`src/rtl/wb_pkg.sv`:
```
// Shared types for the writeback stage: result-source select, load funct3
// encodings, FSM states and the load alignment/legality rule.
package wb_pkg;

  typedef enum logic [1:0] {
    WB_ALU  = 2'd0,
    WB_LOAD = 2'd1,
    WB_PC4  = 2'd2,
    WB_IMM  = 2'd3
  } wb_sel_e;

  typedef enum logic [1:0] {
    IDLE     = 2'd0,
    WAIT_MEM = 2'd1,
    COMMIT   = 2'd2
  } wb_state_e;

  localparam logic [2:0] F3_LB  = 3'b000;
  localparam logic [2:0] F3_LH  = 3'b001;
  localparam logic [2:0] F3_LW  = 3'b010;
  localparam logic [2:0] F3_LBU = 3'b100;
  localparam logic [2:0] F3_LHU = 3'b101;

  // A load may proceed only if funct3 is a real load width and the address
  // is naturally aligned for that width.
  function automatic logic load_ok(input logic [2:0] f3, input logic [1:0] lo);
    logic ok;
    ok = 1'b0;
    case (f3)
      F3_LB, F3_LBU: ok = 1'b1;
      F3_LH, F3_LHU: ok = ~lo[0];
      F3_LW:         ok = (lo == 2'b00);
      default:       ok = 1'b0;
    endcase
    return ok;
  endfunction

endpackage

```
`src/rtl/wb_unit_if.sv`:
```
// Execute -> writeback handshake, memory read return and register file
// write port bundled together. slave is the writeback unit, master the
// surrounding pipeline (or a testbench).
interface wb_if;
  logic        in_valid;
  logic        in_ready;
  logic [4:0]  in_rd_addr;
  logic [1:0]  in_wb_sel;
  logic [2:0]  in_funct3;
  logic [31:0] in_alu_result;
  logic [31:0] in_pc_plus4;
  logic [31:0] in_imm;
  logic        mem_rvalid;
  logic [31:0] mem_rdata;
  logic        reg_write;
  logic [4:0]  rd_addr;
  logic [31:0] rd_data;
  logic        load_fault;

  modport slave (
    input  in_valid, in_rd_addr, in_wb_sel, in_funct3, in_alu_result,
           in_pc_plus4, in_imm, mem_rvalid, mem_rdata,
    output in_ready, reg_write, rd_addr, rd_data, load_fault
  );

  modport master (
    output in_valid, in_rd_addr, in_wb_sel, in_funct3, in_alu_result,
           in_pc_plus4, in_imm, mem_rvalid, mem_rdata,
    input  in_ready, reg_write, rd_addr, rd_data, load_fault
  );
endinterface

```
`src/rtl/wb_unit_load_extract.sv`:
```
// Picks the addressed byte/halfword out of an aligned memory word and
// sign- or zero-extends it according to the load funct3.
module load_extract
  import wb_pkg::*;
(
  input  logic [2:0]  i_funct3,
  input  logic [1:0]  i_addr_lo,
  input  logic [31:0] i_word,
  output logic [31:0] o_data
);

  logic [7:0]  w_byte;
  logic [15:0] w_half;

  // Lane select: byte by addr[1:0], halfword by addr[1].
  always_comb begin
    w_byte = i_word[7:0];
    case (i_addr_lo)
      2'd0: w_byte = i_word[7:0];
      2'd1: w_byte = i_word[15:8];
      2'd2: w_byte = i_word[23:16];
      2'd3: w_byte = i_word[31:24];
      default: w_byte = i_word[7:0];
    endcase
    w_half = i_addr_lo[1] ? i_word[31:16] : i_word[15:0];
  end

  // Extension by width and signedness; lw (and anything else) passes the word.
  always_comb begin
    o_data = i_word;
    case (i_funct3)
      F3_LB:   o_data = {{24{w_byte[7]}}, w_byte};
      F3_LBU:  o_data = {24'd0, w_byte};
      F3_LH:   o_data = {{16{w_half[15]}}, w_half};
      F3_LHU:  o_data = {16'd0, w_half};
      default: o_data = i_word;
    endcase
  end

endmodule

```
`src/rtl/wb_unit.sv`:
```
// Writeback stage: accepts one retiring instruction, waits for load data
// when needed, and strikes the register file write port for one cycle.
// Optional retired-instruction counter enabled by WB_RETIRE_CNT_EN.
module wb_unit
  import wb_pkg::*;
#(
  parameter int unsigned MEM_TIMEOUT = 16
) (
  input  logic        clk,
  input  logic        reset,
  wb_if.slave         bus
`ifdef WB_RETIRE_CNT_EN
  ,
  output logic [31:0] instret
`endif
);

  // Last WAIT_MEM count value before the load is abandoned.
  localparam logic [7:0] LP_CNT_LAST = 8'(MEM_TIMEOUT - 1);

  wb_state_e   r_state;
  wb_state_e   w_state_nxt;
  logic [7:0]  r_cnt;
  logic [7:0]  w_cnt_nxt;
  logic [2:0]  r_funct3;
  logic [1:0]  r_addr_lo;
  logic [4:0]  r_pend_rd;
  logic        r_reg_write;
  logic [4:0]  r_rd_addr;
  logic [31:0] r_rd_data;
  logic        r_load_fault;

  logic        w_commit;
  logic [4:0]  w_commit_rd;
  logic [31:0] w_commit_data;
  logic        w_fault;
  logic        w_load_start;
  logic [31:0] w_sel_val;
  logic [31:0] w_ext;

  load_extract u_ext (
    .i_funct3  (r_funct3),
    .i_addr_lo (r_addr_lo),
    .i_word    (bus.mem_rdata),
    .o_data    (w_ext)
  );

  // Non-load result source mux.
  always_comb begin
    w_sel_val = bus.in_alu_result;
    case (wb_sel_e'(bus.in_wb_sel))
      WB_ALU:  w_sel_val = bus.in_alu_result;
      WB_PC4:  w_sel_val = bus.in_pc_plus4;
      WB_IMM:  w_sel_val = bus.in_imm;
      default: w_sel_val = bus.in_alu_result;
    endcase
  end

  // State register.
  always_ff @(posedge clk or posedge reset) begin
    if (reset) r_state <= IDLE;
    else       r_state <= w_state_nxt;
  end

  // Next state plus the commit/fault/latch strobes that feed the output regs.
  // rvalid is tested before the timeout so data arriving on the expiry
  // cycle still commits.
  always_comb begin
    w_state_nxt   = r_state;
    w_commit      = 1'b0;
    w_commit_rd   = r_pend_rd;
    w_commit_data = w_ext;
    w_fault       = 1'b0;
    w_load_start  = 1'b0;
    w_cnt_nxt     = r_cnt;
    case (r_state)
      IDLE: begin
        if (bus.in_valid) begin
          if (bus.in_wb_sel == WB_LOAD) begin
            if (load_ok(bus.in_funct3, bus.in_alu_result[1:0])) begin
              w_load_start = 1'b1;
              w_cnt_nxt    = 8'd0;
              w_state_nxt  = WAIT_MEM;
            end else begin
              w_fault = 1'b1;
            end
          end else begin
            w_commit      = 1'b1;
            w_commit_rd   = bus.in_rd_addr;
            w_commit_data = w_sel_val;
            w_state_nxt   = COMMIT;
          end
        end
      end
      WAIT_MEM: begin
        if (bus.mem_rvalid) begin
          w_commit    = 1'b1;
          w_state_nxt = COMMIT;
        end else if (r_cnt == LP_CNT_LAST) begin
          w_fault     = 1'b1;
          w_state_nxt = IDLE;
        end else begin
          w_cnt_nxt = r_cnt + 8'd1;
        end
      end
      COMMIT:  w_state_nxt = IDLE;
      default: w_state_nxt = IDLE;
    endcase
  end

  // Pending-load context and timeout counter.
  always_ff @(posedge clk or posedge reset) begin
    if (reset) begin
      r_cnt     <= 8'd0;
      r_funct3  <= 3'd0;
      r_addr_lo <= 2'd0;
      r_pend_rd <= 5'd0;
    end else begin
      r_cnt <= w_cnt_nxt;
      if (w_load_start) begin
        r_funct3  <= bus.in_funct3;
        r_addr_lo <= bus.in_alu_result[1:0];
        r_pend_rd <= bus.in_rd_addr;
      end
    end
  end

  // Registered register-file port: write strike lands in the COMMIT cycle,
  // suppressed for x0; address/data hold between commits.
  always_ff @(posedge clk or posedge reset) begin
    if (reset) begin
      r_reg_write  <= 1'b0;
      r_rd_addr    <= 5'd0;
      r_rd_data    <= 32'd0;
      r_load_fault <= 1'b0;
    end else begin
      r_reg_write  <= w_commit && (w_commit_rd != 5'd0);
      r_load_fault <= w_fault;
      if (w_commit) begin
        r_rd_addr <= w_commit_rd;
        r_rd_data <= w_commit_data;
      end
    end
  end

  assign bus.in_ready   = (r_state == IDLE);
  assign bus.reg_write  = r_reg_write;
  assign bus.rd_addr    = r_rd_addr;
  assign bus.rd_data    = r_rd_data;
  assign bus.load_fault = r_load_fault;

`ifdef WB_RETIRE_CNT_EN
  logic [31:0] r_instret;

  // Retired count: one per COMMIT cycle, x0 included, wraps naturally.
  always_ff @(posedge clk or posedge reset) begin
    if (reset)                 r_instret <= 32'd0;
    else if (r_state == COMMIT) r_instret <= r_instret + 32'd1;
  end

  assign instret = r_instret;
`endif

endmodule

```
`src/flat_wrapper.sv`:
```
// flat-port wrapper written by rule: the top's interface ports become plain ports
module wb_unit_flat import wb_pkg::*;
#(
  parameter int unsigned MEM_TIMEOUT = 16
)
  (clk, reset, bus_in_valid, bus_in_rd_addr, bus_in_wb_sel, bus_in_funct3, bus_in_alu_result, bus_in_pc_plus4, bus_in_imm, bus_mem_rvalid, bus_mem_rdata, bus_in_ready, bus_reg_write, bus_rd_addr, bus_rd_data, bus_load_fault);
  wb_if bus_i ();
  input  logic clk;
  input  logic reset;
  input wire logic [$bits(bus_i.in_valid)-1:0] bus_in_valid;
  input wire logic [$bits(bus_i.in_rd_addr)-1:0] bus_in_rd_addr;
  input wire logic [$bits(bus_i.in_wb_sel)-1:0] bus_in_wb_sel;
  input wire logic [$bits(bus_i.in_funct3)-1:0] bus_in_funct3;
  input wire logic [$bits(bus_i.in_alu_result)-1:0] bus_in_alu_result;
  input wire logic [$bits(bus_i.in_pc_plus4)-1:0] bus_in_pc_plus4;
  input wire logic [$bits(bus_i.in_imm)-1:0] bus_in_imm;
  input wire logic [$bits(bus_i.mem_rvalid)-1:0] bus_mem_rvalid;
  input wire logic [$bits(bus_i.mem_rdata)-1:0] bus_mem_rdata;
  output wire logic [$bits(bus_i.in_ready)-1:0] bus_in_ready;
  output wire logic [$bits(bus_i.reg_write)-1:0] bus_reg_write;
  output wire logic [$bits(bus_i.rd_addr)-1:0] bus_rd_addr;
  output wire logic [$bits(bus_i.rd_data)-1:0] bus_rd_data;
  output wire logic [$bits(bus_i.load_fault)-1:0] bus_load_fault;
  assign bus_i.in_valid = bus_in_valid;
  assign bus_i.in_rd_addr = bus_in_rd_addr;
  assign bus_i.in_wb_sel = bus_in_wb_sel;
  assign bus_i.in_funct3 = bus_in_funct3;
  assign bus_i.in_alu_result = bus_in_alu_result;
  assign bus_i.in_pc_plus4 = bus_in_pc_plus4;
  assign bus_i.in_imm = bus_in_imm;
  assign bus_i.mem_rvalid = bus_mem_rvalid;
  assign bus_i.mem_rdata = bus_mem_rdata;
  assign bus_in_ready = bus_i.in_ready;
  assign bus_reg_write = bus_i.reg_write;
  assign bus_rd_addr = bus_i.rd_addr;
  assign bus_rd_data = bus_i.rd_data;
  assign bus_load_fault = bus_i.load_fault;
  wb_unit #(.MEM_TIMEOUT(MEM_TIMEOUT)) u_core (.clk(clk), .reset(reset), .bus(bus_i));
endmodule
```
`config.mk`:
```
export PLATFORM = ihp-sg13g2
export DESIGN_NAME = wb_unit_flat
export DESIGN_NICKNAME = d
export VERILOG_FILES = /design/src/rtl/wb_pkg.sv /design/src/rtl/wb_unit_if.sv /design/src/rtl/wb_unit_load_extract.sv /design/src/rtl/wb_unit.sv /design/src/flat_wrapper.sv
export SDC_FILE = /design/constraint.sdc
export NUM_CORES = 1
export LEC_CHECK = 0
export ABC_CLOCK_PERIOD_IN_PS = 2000
export BUFFER_PORTS_ARGS = -buffer_cell sg13g2_buf_2
export CAP_MARGIN = 30
export CORE_MARGIN = 20
export CORE_UTILIZATION = 50
export DETAILED_ROUTE_END_ITERATION = 10
export PLACE_DENSITY = 0.8
export SLEW_MARGIN = 5
export SYNTH_ARGS = -nofsm -noshare
export SYNTH_HDL_FRONTEND = slang
export SYNTH_HIERARCHICAL = 1
export SYNTH_SLANG_ARGS = --single-unit
```
`constraint.sdc`:
```
create_clock -name clk -period 2 [get_ports clk]
set_input_delay 0.2 -clock clk [delete_from_list [all_inputs] [get_ports clk]]
set_output_delay 0.2 -clock clk [all_outputs]
set_load 0.02 [all_outputs]
```
==> impl_metrics.yaml, run 1 <==
run_status:
  run_status: "finished with violations"
  failed_checks: "fanout limit"
clock_network:
  clk_root_buffer_cell: "sg13g2_buf_4"
  cts_tree: "done"
  clkLatencyLatePin_ns: 0.33
  cts_max_path_buffers: 2
  ctsHtreeMaxLevel: 4
  clock_sinks: 59
  ctsHoldBuffers: 0
  cts_made_buffers: 17
  cts_setup_buffers: 0
  post_cts_resized: 0
  clk_transition_reported_paths_ns: 0.03
drt:
  drt_pass1_iterations: 4
  vias: 4567
  drt_drc_violations_left: 0
  finalWirelength_mm: 21.2
  routed_wire_length_per_instance_um: 29.1
  drc_marker_count_from_the_first_detailed_route_iteration: 278
  post_drt_via_cell_ratio: 6.26
  antenna_violating_nets_post_route: 0
yosys:
  synthesis.instances: 509
  synth_top_cell_by_area: "sg13g2_dfrbpq_1"
  number_of_distinct_standard_cells_referenced_by_the_synthesized_netlist: 35
  netlist_top_cells_area: "sg13g2_dfrbpq_1, sg13g2_mux2_1, sg13g2_o21ai_1"
  post-synth-top-area-fraction: 0.370
  synth_most_common_cell: "sg13g2_o21ai_1"
  dominantRegCellSynth: "sg13g2_dfrbpq_1"
  syn_area_sq_um: 7810
  mean_syn_cell_area_sq_um: 15.3
  synthesized_net_count: 651
  synthTopCellsByCount: "sg13g2_o21ai_1, sg13g2_nand2_1, sg13g2_mux2_1"
  ys_seq_elements: 59
  seq_area_frac_synth: 0.370
  synthesis.yosys.warnings: 5
critical_path:
  timing.critical_path.mode_cell: "sg13g2_buf_1"
  timing.critical_path.buf_inv: 4
  worstPathArrival_ns: 1.65
  critical_path_start_type: "flop"
  cpMaxStageDelayCell: "sg13g2_dfrbpq_1"
  timing.rr.start: "u_core/r_state[1]$_DFFE_PP0P_"
  critical_path.max_stage_delay_ns: 0.22
  required_ns: 2.20
  worst_path_dominant_cell_family: "buffers and inverters"
  critPathKind: "reg2reg"
  critical_path_cell_list: "buf_1, nor2_1, and2_1, nand2_1, buf_1, buf_4, buf_1, nand2_1, o21ai_1"
  critical_path_peak_fanout: 8
  critical_path.startpoint: "u_core/r_state[1]$_DFFE_PP0P_"
  end_kind: "flop"
finish:
  antennaDiodeCount: 0
  finish.instance_area_sq_um: 9750
  multi_input_comb_area_sq_um: 4320
  finalNetCount: 868
  num-fill-cells: 809
  layout-drive-gt1-share: 0.296
  area_growth_pct: 24.8
  seq_area_sq_um: 2890
hold_path:
  hold_path.class: "in2reg"
  hold_path.startpoint: "bus_in_funct3[1]"
placement:
  total_placed_instance_area_sq_um: 9330
  finalWeightedCongestion: 0.598
  place.port_buffers: 181
  hpwl_detailed_mm: 17.9
pwr:
  power.ir.vdd_worst_mv: 7.44
  power.share.combinational: 0.331
  p_switching_uw: 1360
  power_frac_clock: 0.200
  p_leak_uw: 0.397
  p_per_area_nw_per_um2: 494
  power.share.sequential: 0.469
  power_switching_share: 0.282
  intPower_uw: 3450
  post-layout-total-power_uw: 4810
timing:
  final_period_demand_of_the_worst_path_ns: 1.45
  maxSlewHeadroom: 0.837
  hold_viol_final: 0
  max_slew.worst_pin.slew_ns: 0.409
  final_min_period_over_clock_period: 0.725
  rsz0062_at_grt: "false"
  max_freq_mhz: 690
  clock-skew-final_ns: 0.00745
  slew_violations: 0
  fanout_violations: 1
  finalSetupTns_ns: 0
  timing.final.setup_violations: 0
floorplan:
  die_width_um: 165
  design.core.area_sq_um: 15100
  ios: 182
  initial_utilization: 0.517
  tap-cell-count: 0
  floorplan.die_area_sq_um: 27200
  die_y_um: 165
  rows: 32
grt:
  grt_util_all_layers: 0.105
  grt_util_metal4: 0.00507
  grt_antenna_before_repair: 0
  grtUsagemetal2: 0.280
  grt-busiest-layer: "Metal2"
  grt_util_metal3: 0.151
  first_global_vias: 4433
  grt_first_pass_wirelength_mm: 31.1
  grt_overflow_total: 0
  pin_count_of_the_biggest_net_entering_global_routing: 17
flow_run:
  max_cap_viol_count: 0
## layout by cell type, fill, tap and decap left out
cell type,n
sg13g2_nor4_2,3
sg13g2_inv_2,1
sg13g2_nor2_2,2
sg13g2_buf_8,16
sg13g2_a21o_1,16
sg13g2_nor3_1,2
sg13g2_nor2_1,9
sg13g2_a21oi_1,8
sg13g2_buf_1,60
sg13g2_nand3b_1,1
sg13g2_nand2b_1,44
sg13g2_inv_1,7
sg13g2_and3_1,1
sg13g2_nand2b_2,1
sg13g2_or2_1,1
sg13g2_nor2b_2,2
sg13g2_nand2_1,73
sg13g2_or3_1,4
sg13g2_and4_1,2
sg13g2_and2_1,6
sg13g2_or3_2,3
sg13g2_buf_2,182
sg13g2_or2_2,1
sg13g2_buf_4,2
sg13g2_mux4_1,2
sg13g2_nand2_2,2
sg13g2_a21oi_2,1
sg13g2_dfrbpq_1,59
sg13g2_nand3_1,42
sg13g2_o21ai_1,89
sg13g2_a22oi_1,22
sg13g2_nor2b_1,3
sg13g2_nor4_1,2
sg13g2_mux2_1,60
## final cells by class
cell class                      count  area share
Multi-Input combinational cell    402       0.443
Sequential cell                    59       0.297
Timing Repair Buffer              243       0.216
Clock buffer                       17      0.0402
Clock inverter                      5     0.00279
Inverter                            3     0.00186
## per-stage QoR
step	cells	hold WS, ns	util	worst slack [ns]
2_1_floorplan	509	0.284	-	0.557
3_3_place_gp	707	0.309	0.618	0.622
3_5_place_dp	707	0.314	0.618	0.589
4_1_cts	729	0.0631	0.646	0.573
5_1_grt	729	0.0634	0.646	0.435
6_report	729	0.0768	0.646	0.551
## power by group through the flow
| stage | sequential, uW | combinational (uW) | clock, uW |
|---|---|---|---|
| floorplan | 2370 | 997 | 0 |
| global placement | 2250 | 1550 | 0 |
| detailed placement | 2270 | 1580 | 0 |
| CTS | 2260 | 1590 | 981 |
| global route | 2290 | 1720 | 1020 |
| finish | 2260 | 1590 | 965 |
## final timing paths
path | endpoint | slack [ns] | cells after the start
min in group asynchronous | u_core/r_cnt[5]$_DFFE_PP0P_ | 0.24 | 2
min | u_core/r_funct3[1]$_DFFE_PP0P_ | 0.08 | 2
max reg2reg | u_core/bus.rd_data[10]$_DFFE_PP0P_ | 0.55 | 9
max in group asynchronous | u_core/bus.rd_addr[2]$_DFFE_PP0P_ | 1.21 | 4
min reg2reg | u_core/r_funct3[2]$_DFFE_PP0P_ | 0.32 | 1
max | u_core/bus.rd_data[10]$_DFFE_PP0P_ | 0.55 | 9
## flip-flops by register name, indices dropped and copies added, names as in the netlist
register / cells
u_core/bus.rd_addr: 5
u_core/bus.reg_write: 1
u_core/r_cnt: 8
u_core/r_state: 2
u_core/bus.load_fault: 1
u_core/r_pend_rd: 5
u_core/bus.rd_data: 32
u_core/r_funct3: 3
u_core/r_addr_lo: 2
## cells by family (layout without fill, tap and decap cells)
| group | Yosys count | count (layout) | synth area share |
|---|---|---|---|
| simple gates | 204 | 204 | 0.232 |
| compound gates | 136 | 136 | 0.171 |
| mux | 62 | 62 | 0.149 |
| flops | 59 | 59 | 0.370 |
| buf+inv | 48 | 268 | 0.0769 |
## routing by layer
| metal | up-vias | wire [um] |
|---|---|---|
| Metal4 | 0 | 1370 |
| Metal2 | 2097 | 11200 |
| Metal5 | - | 0 |
| Metal3 | 189 | 8640 |
| Metal1 | 2281 | - |
## worst register-to-register path, stage by stage (launching register included)
cell and delay, ns:
sg13g2_dfrbpq_1 0.22, sg13g2_buf_1 0.19, sg13g2_nor2_1 0.08, sg13g2_and2_1 0.11
sg13g2_nand2_1 0.10, sg13g2_buf_1 0.18, sg13g2_buf_4 0.16, sg13g2_buf_1 0.15
sg13g2_nand2_1 0.07, sg13g2_o21ai_1 0.05
(Power assumes the default switching activity.)
==> run 2, diff against run 1 <==
ABC_AREA = 1   (was default)
ABC_CLOCK_PERIOD_IN_PS = 1500   (was 2000)
PLACE_DENSITY = 0.81   (was 0.8)
clock period = 1.5 ns   (was 2 ns; I/O delays follow)
==> run 2 against run 1 <==
Net effect:
- the run still ends with fanout limit unresolved
- clock power is 34% higher
- highest routed layer is now Metal5
- hold slack worse by 0.060 ns
- sequential cell count did not move
- wire length up 4.3%
- cell count grew 17%
- first-iteration DRC count is 71% higher
- non-clock buffer count is 6 higher
- synthesized cell count increased by 21%
- largest cell class unchanged
- global-route usage rose by 0.60 points
==> impl_metrics.yaml, run 2 <==
pwr:
  p_leak_uw: 0.347
  power.ir.vdd_worst_mv: 24.5
  p_per_area_nw_per_um2: 681
drt:
  metal4RoutedLength_mm: 1.43
  drt_drc_violations_left: 0
  post_drt_via_cell_ratio: 5.86
  routed_wire_length_per_instance_um: 25.8
  drc_marker_count_from_the_first_detailed_route_iteration: 476
  metal3_length_mm: 9.76
  drt_pass1_iterations: 5
  wl_metal2_mm: 10.9
  vias: 5015
  finalWirelength_mm: 22.1
  antenna_violating_nets_post_route: 0
critical_path:
  timing.reg2reg.worst_path_depth: 7
  required_ns: 1.70
  r2r_slack_ns: 0.22
  worstPathArrival_ns: 1.48
  critical_path_start_type: "flop"
  timing.rr.start: "u_core/r_state[0]$_DFFE_PP0P_"
  critPathKind: "reg2reg"
  end_kind: "flop"
  worstReg2RegEnd: "u_core/r_cnt[0]$_DFFE_PP0P_"
  critical_path_peak_fanout: 8
finish:
  largest_reg_flops: 32
  layout-drive-gt1-share: 0.264
  finalNetCount: 995
  most-common-layout-cells: "sg13g2_buf_2, sg13g2_o21ai_1, sg13g2_nand2_1"
  antennaDiodeCount: 0
  most_common_cell_after_layout_fill_and_taps_aside: "sg13g2_buf_2"
  num-fill-cells: 741
  area_growth_pct: 29.5
floorplan:
  die_width_um: 163
  floorplan.die_area_sq_um: 26400
  initial_utilization: 0.526
  rows: 31
  ios: 182
  tap-cell-count: 0
  die_y_um: 163
  design.core.area_sq_um: 14300
yosys:
  synthesis.instances: 618
  synth_top_cell_by_area: "sg13g2_dfrbpq_1"
  mean_syn_cell_area_sq_um: 12.2
  post-synth-top-area-fraction: 0.385
  seq_area_frac_synth: 0.385
  netlist_top_cells_area: "sg13g2_dfrbpq_1, sg13g2_o21ai_1, sg13g2_nand2_1"
  synthesis.yosys.warnings: 5
  dominantRegCellSynth: "sg13g2_dfrbpq_1"
  number_of_distinct_standard_cells_referenced_by_the_synthesized_netlist: 26
  syn_area_sq_um: 7510
  synthesized_net_count: 760
  synth_most_common_cell: "sg13g2_o21ai_1"
  synthTopCellsByCount: "sg13g2_o21ai_1, sg13g2_nand2_1, sg13g2_inv_1"
  ys_seq_elements: 59
grt:
  grt_overflow_total: 0
  grt_first_pass_wirelength_mm: 32.6
  grt_util_all_layers: 0.111
  first_global_vias: 4752
  pin_count_of_the_biggest_net_entering_global_routing: 17
  grt_antenna_before_repair: 0
timing:
  setup_slack_ns: 0.218
  slew_violations: 0
  maxSlewHeadroom: 0.856
  timing.final.setup_violations: 0
  max_freq_mhz: 780
  clock-skew-final_ns: 0.00505
  final_period_demand_of_the_worst_path_ns: 1.28
  final_min_period_over_clock_period: 0.855
  rsz0062_at_grt: "false"
  max_slew.worst_pin.slew_ns: 0.361
  fanout_violations: 1
  hold_viol_final: 0
  finalSetupTns_ns: 0
hold_path:
  hold_path.startpoint: "bus_in_rd_addr[4]"
  hold_path_end: "u_core/r_pend_rd[4]$_DFFE_PP0P_"
  hold_path.class: "in2reg"
  hold_path_depth: 3
flow_run:
  max_cap_viol_count: 0
clock_network:
  clkLatencyLatePin_ns: 0.33
  clk_root_buffer_cell: "sg13g2_buf_4"
  ctsHtreeMaxLevel: 4
  clock_sinks: 59
  ctsHoldBuffers: 0
  clk_transition_reported_paths_ns: 0.03
  cts_tree: "done"
  cts_max_path_buffers: 2
  cts_made_buffers: 17
run_status:
  failed_checks: "fanout limit"
  run_status: "finished with violations"
placement:
  finalWeightedCongestion: 0.603
  dp_slack_ns: 0.0960
  hpwl_detailed_mm: 18.5
  place.port_buffers: 181
-- run 2: cell count changes after synthesis, moves of 9 or more --
cell             before  now
sg13g2_mux2_1        60    6
sg13g2_nand3_1       42   51
sg13g2_nand2_1       73  137
sg13g2_inv_1          2  111
sg13g2_o21ai_1       89  141
sg13g2_a21o_1        16    0
sg13g2_nand2b_1      44    4
-- run 2: final cells by class --
type,instances,area (sq um),area share
multi-input combinational,411,3610,0.371
sequential,59,2890,0.297
timing repair buffer,249,2170,0.223
inverter,115,637,0.0655
clock buffer,17,392,0.0403
clock inverter,5,27.2,0.00280
-- run 2: repair_timing --
| item | in CTS | in global routing |
|---|---|---|
| gates resized for setup | 0 | 0 |
| setup buffers | 0 | 4 |
| endpoints found under the setup margin | 0 | 23 |
-- run 2: how the worst max path moves through the flow --
stage	from	end	slack [ns]	cells after the start
floorplan	reset	u_core/bus.load_fault$_DFF_PP0_	0.11	1
global placement	u_core/r_addr_lo[1]$_DFFE_PP0P_	u_core/bus.rd_data[9]$_DFFE_PP0P_	0.16	10
detailed placement	u_core/r_addr_lo[1]$_DFFE_PP0P_	u_core/bus.rd_data[12]$_DFFE_PP0P_	0.1	10
CTS	u_core/r_addr_lo[1]$_DFFE_PP0P_	u_core/bus.rd_data[12]$_DFFE_PP0P_	0.06	10
global route	u_core/r_addr_lo[1]$_DFFE_PP0P_	u_core/bus.rd_data[4]$_DFFE_PP0P_	0.09	10
finish	u_core/r_state[0]$_DFFE_PP0P_	u_core/r_cnt[0]$_DFFE_PP0P_	0.22	7
-- run 2: power by group --
group	switching [uW]	internal [uW]	total (uW)
sequential	220	2860	3080
clock	477	811	1290
combinational	1400	858	2250
-- run 2: metrics by stage --
stage / utilization / power, uW / std cells / hold WS, ns / area, sq um
after floorplan: - / 4480 / 618 / 0.264 / 7510
after global placement: 0.649 / 5220 / 830 / 0.281 / 9270
after detailed placement: 0.649 / 5290 / 830 / 0.287 / 9270
after CTS: 0.678 / 6600 / 852 / 0.00704 / 9690
after global routing: 0.681 / 6970 / 856 / 0.00883 / 9730
final: 0.681 / 6630 / 856 / 0.0171 / 9730
-- run 2: cell families (layout without fill, tap and decap cells) --
kind of cell	Yosys count	in the layout	share of synthesized area
AO/OA/AOI/OAI	170	170	0.210
multiplexers	6	6	0.0145
AND/OR/NAND/NOR	235	235	0.256
buffers and inverters	148	386	0.134
flip-flops	59	59	0.385
-- run 2: worst max-delay path, cell delays in order, from the launching register on --
cell,delay (ns)
sg13g2_dfrbpq_1,0.24
sg13g2_nor2b_2,0.19
sg13g2_buf_1,0.19
sg13g2_nand2_1,0.09
sg13g2_nand2_1,0.05
sg13g2_nand2_2,0.11
sg13g2_buf_1,0.16
sg13g2_o21ai_1,0.12
-- run 2: routing by layer --
metal | vias up | track usage | share of wire
Metal1 | 2518 | - | -
Metal2 | 2236 | 0.280 | 0.49
Metal3 | 259 | 0.171 | 0.44
Metal4 | 2 | 0.00626 | 0.065
Metal5 | - | 0 | 0.00018
==> run 3, diff against run 2 <==
BUFFER_PORTS_ARGS = -buffer_cell sg13g2_buf_4   (was -buffer_cell sg13g2_buf_2)
==> run 3 against run 2 <==
Net effect:
- the run still ends with fanout limit unresolved
- first-iteration DRC count down 19%
- count of clock-buffer cells in the layout unchanged
- sequential power about the same
- design area grew 11%
- total power grew 4.7%
- setup slack got worse by 0.066 ns
- via count up 1.7%
- sequential cell count unchanged
- critical endpoint is now u_core/bus.rd_data[26]$_DFFE_PP0P_
==> impl_metrics.yaml, run 3 (same netlist as run 2, synthesis figures left out) <==
floorplan:
  die_y_um: 163
  tap-cell-count: 0
  die_width_um: 163
  design.core.area_sq_um: 14300
  initial_utilization: 0.526
  ios: 182
  rows: 31
  floorplan.die_area_sq_um: 26400
critical_path:
  timing.critical_path.buf_inv: 4
  r2r_slack_ns: 0.15
  timing.reg2reg.worst_path_depth: 11
  cpMaxStageDelayCell: "sg13g2_dfrbpq_1"
  path_depth: 11
  worstPathArrival_ns: 1.55
  timing.critical_path.mode_cell: "sg13g2_o21ai_1"
  required_ns: 1.71
  end_kind: "flop"
  critical_path_cell_list: "inv_1, nand2_1, nand3_1, nand4_1, buf_4, buf_1, nand3_1, inv_1, o21ai_1, o21ai_1, o21ai_1"
  critical_path_start_type: "flop"
  timing.rr.start: "u_core/r_addr_lo[1]$_DFFE_PP0P_"
  critical_path.max_stage_delay_ns: 0.22
  worst_path_dominant_cell_family: "simple AND/OR/NAND/NOR gates"
  critical_path_peak_fanout: 6
  worstReg2RegEnd: "u_core/bus.rd_data[26]$_DFFE_PP0P_"
  critPathKind: "reg2reg"
clock_network:
  post_cts_resized: 0
  clk_root_buffer_cell: "sg13g2_buf_4"
  clkLatencyLatePin_ns: 0.34
  cts_tree: "done"
  ctsHtreeMaxLevel: 4
  clock_sinks: 59
  cts_max_path_buffers: 2
  cts_made_buffers: 17
  clk_transition_reported_paths_ns: 0.03
drt:
  drt_drc_violations_left: 0
  routed_wire_length_per_instance_um: 27.1
  vias: 5100
  drt_pass1_iterations: 5
  finalWirelength_mm: 23.3
  post_drt_via_cell_ratio: 5.94
  drc_marker_count_from_the_first_detailed_route_iteration: 387
  antenna_violating_nets_post_route: 0
finish:
  finalNetCount: 998
  largest_reg_flops: 32
  final_util: 0.755
  most_common_cell_after_layout_fill_and_taps_aside: "sg13g2_buf_4"
  area_growth_pct: 43.7
  num-fill-cells: 649
  multi_input_comb_area_sq_um: 3610
  layout-drive-gt1-share: 0.265
  seq_area_sq_um: 2890
  most-common-layout-cells: "sg13g2_buf_4, sg13g2_o21ai_1, sg13g2_nand2_1"
  antennaDiodeCount: 0
timing:
  final_period_demand_of_the_worst_path_ns: 1.35
  maxSlewHeadroom: 0.877
  rsz0062_at_grt: "false"
  max_slew.worst_pin.slew_ns: 0.308
  clock-skew-final_ns: 0.00333
  fanout_violations: 1
  timing.final.setup_violations: 0
  final_min_period_over_clock_period: 0.899
  finalSetupTns_ns: 0
  max_freq_mhz: 742
  slew_violations: 0
  hold_viol_final: 0
pwr:
  p_per_area_nw_per_um2: 643
  power.ir.vdd_worst_mv: 15.8
  power_switching_share: 0.308
  power.share.combinational: 0.365
  power.share.sequential: 0.448
  intPower_uw: 4800
  p_switching_uw: 2130
  p_leak_uw: 0.311
  power_frac_clock: 0.187
run_status:
  failed_checks: "fanout limit"
  run_status: "finished with violations"
grt:
  pin_count_of_the_biggest_net_entering_global_routing: 17
  grt_first_pass_wirelength_mm: 34.6
  grt_util_all_layers: 0.119
  grt_overflow_total: 0
  first_global_vias: 4974
  grt_antenna_before_repair: 0
placement:
  hpwl_detailed_mm: 19.6
  place.port_buffers: 181
  finalWeightedCongestion: 0.595
hold_path:
  hold_path_depth: 3
  hold_path.class: "in2reg"
  hold_path.startpoint: "bus_in_rd_addr[3]"
  hold_path_end: "u_core/r_pend_rd[3]$_DFFE_PP0P_"
flow_run:
  max_cap_viol_count: 0
-- run 3: worst min-delay path: stages --
cell and delay, ns:
sg13g2_buf_4 0.06, sg13g2_inv_1 0.05, sg13g2_o21ai_1 0.07
-- run 3: metal layers --
metal / GRT usage / up-vias / wire length (um)
Metal1: - / 2517 / -
Metal2: 0.303 / 2325 / 11400
Metal3: 0.178 / 252 / 10200
Metal4: 0.0111 / 6 / 1630
Metal5: 0 / - / 23
-- run 3: area by class of cell --
class,count,area share
sequential,59,0.268
clock inverter,5,0.00252
timing repair buffer,252,0.300
multi-input combinational,411,0.335
clock buffer,17,0.0363
inverter,115,0.0590
-- run 3: how the worst max path moves through the flow --
stage,from,to,slack [ns]
2_1_floorplan,reset,u_core/bus.load_fault$_DFF_PP0_,0.11
3_3_place_gp,u_core/r_addr_lo[1]$_DFFE_PP0P_,u_core/bus.rd_data[26]$_DFFE_PP0P_,0.15
3_5_place_dp,u_core/r_addr_lo[1]$_DFFE_PP0P_,u_core/bus.rd_data[26]$_DFFE_PP0P_,0.09
4_1_cts,u_core/r_addr_lo[1]$_DFFE_PP0P_,u_core/bus.rd_data[26]$_DFFE_PP0P_,0.08
5_1_grt,u_core/r_addr_lo[1]$_DFFE_PP0P_,u_core/bus.rd_data[26]$_DFFE_PP0P_,0.02
6_report,u_core/r_addr_lo[1]$_DFFE_PP0P_,u_core/bus.rd_data[26]$_DFFE_PP0P_,0.15
-- run 3: through the flow --
stage                     instances  setup slack [ns]  hold slack (ns)  cell area, sq um  power, uW
after floorplan                 618             0.107            0.264              7510       4480
after global placement          829             0.153            0.280             10300       5520
after detailed placement        829            0.0926            0.284             10300       5600
after CTS                       853            0.0793          0.00356             10700       6920
after global routing            859            0.0171        0.0000439             10800       7320
final                           859             0.151           0.0187             10800       6930
-- run 3: timing repair --
item | 4_1_cts | 5_1_grt
setup endpoints to repair | 0 | 21
setup buffers | 0 | 4
endpoints found under the hold margin | 2 | 2
hold buffers | 2 | 2
-- run 3: power by group through the flow --
stage	sequential, uW	combinational, uW	clock, uW
2_1_floorplan	3290	1190	0
3_3_place_gp	3090	2430	0
3_5_place_dp	3120	2480	0
4_1_cts	3100	2500	1310
5_1_grt	3150	2780	1390
6_report	3100	2530	1300
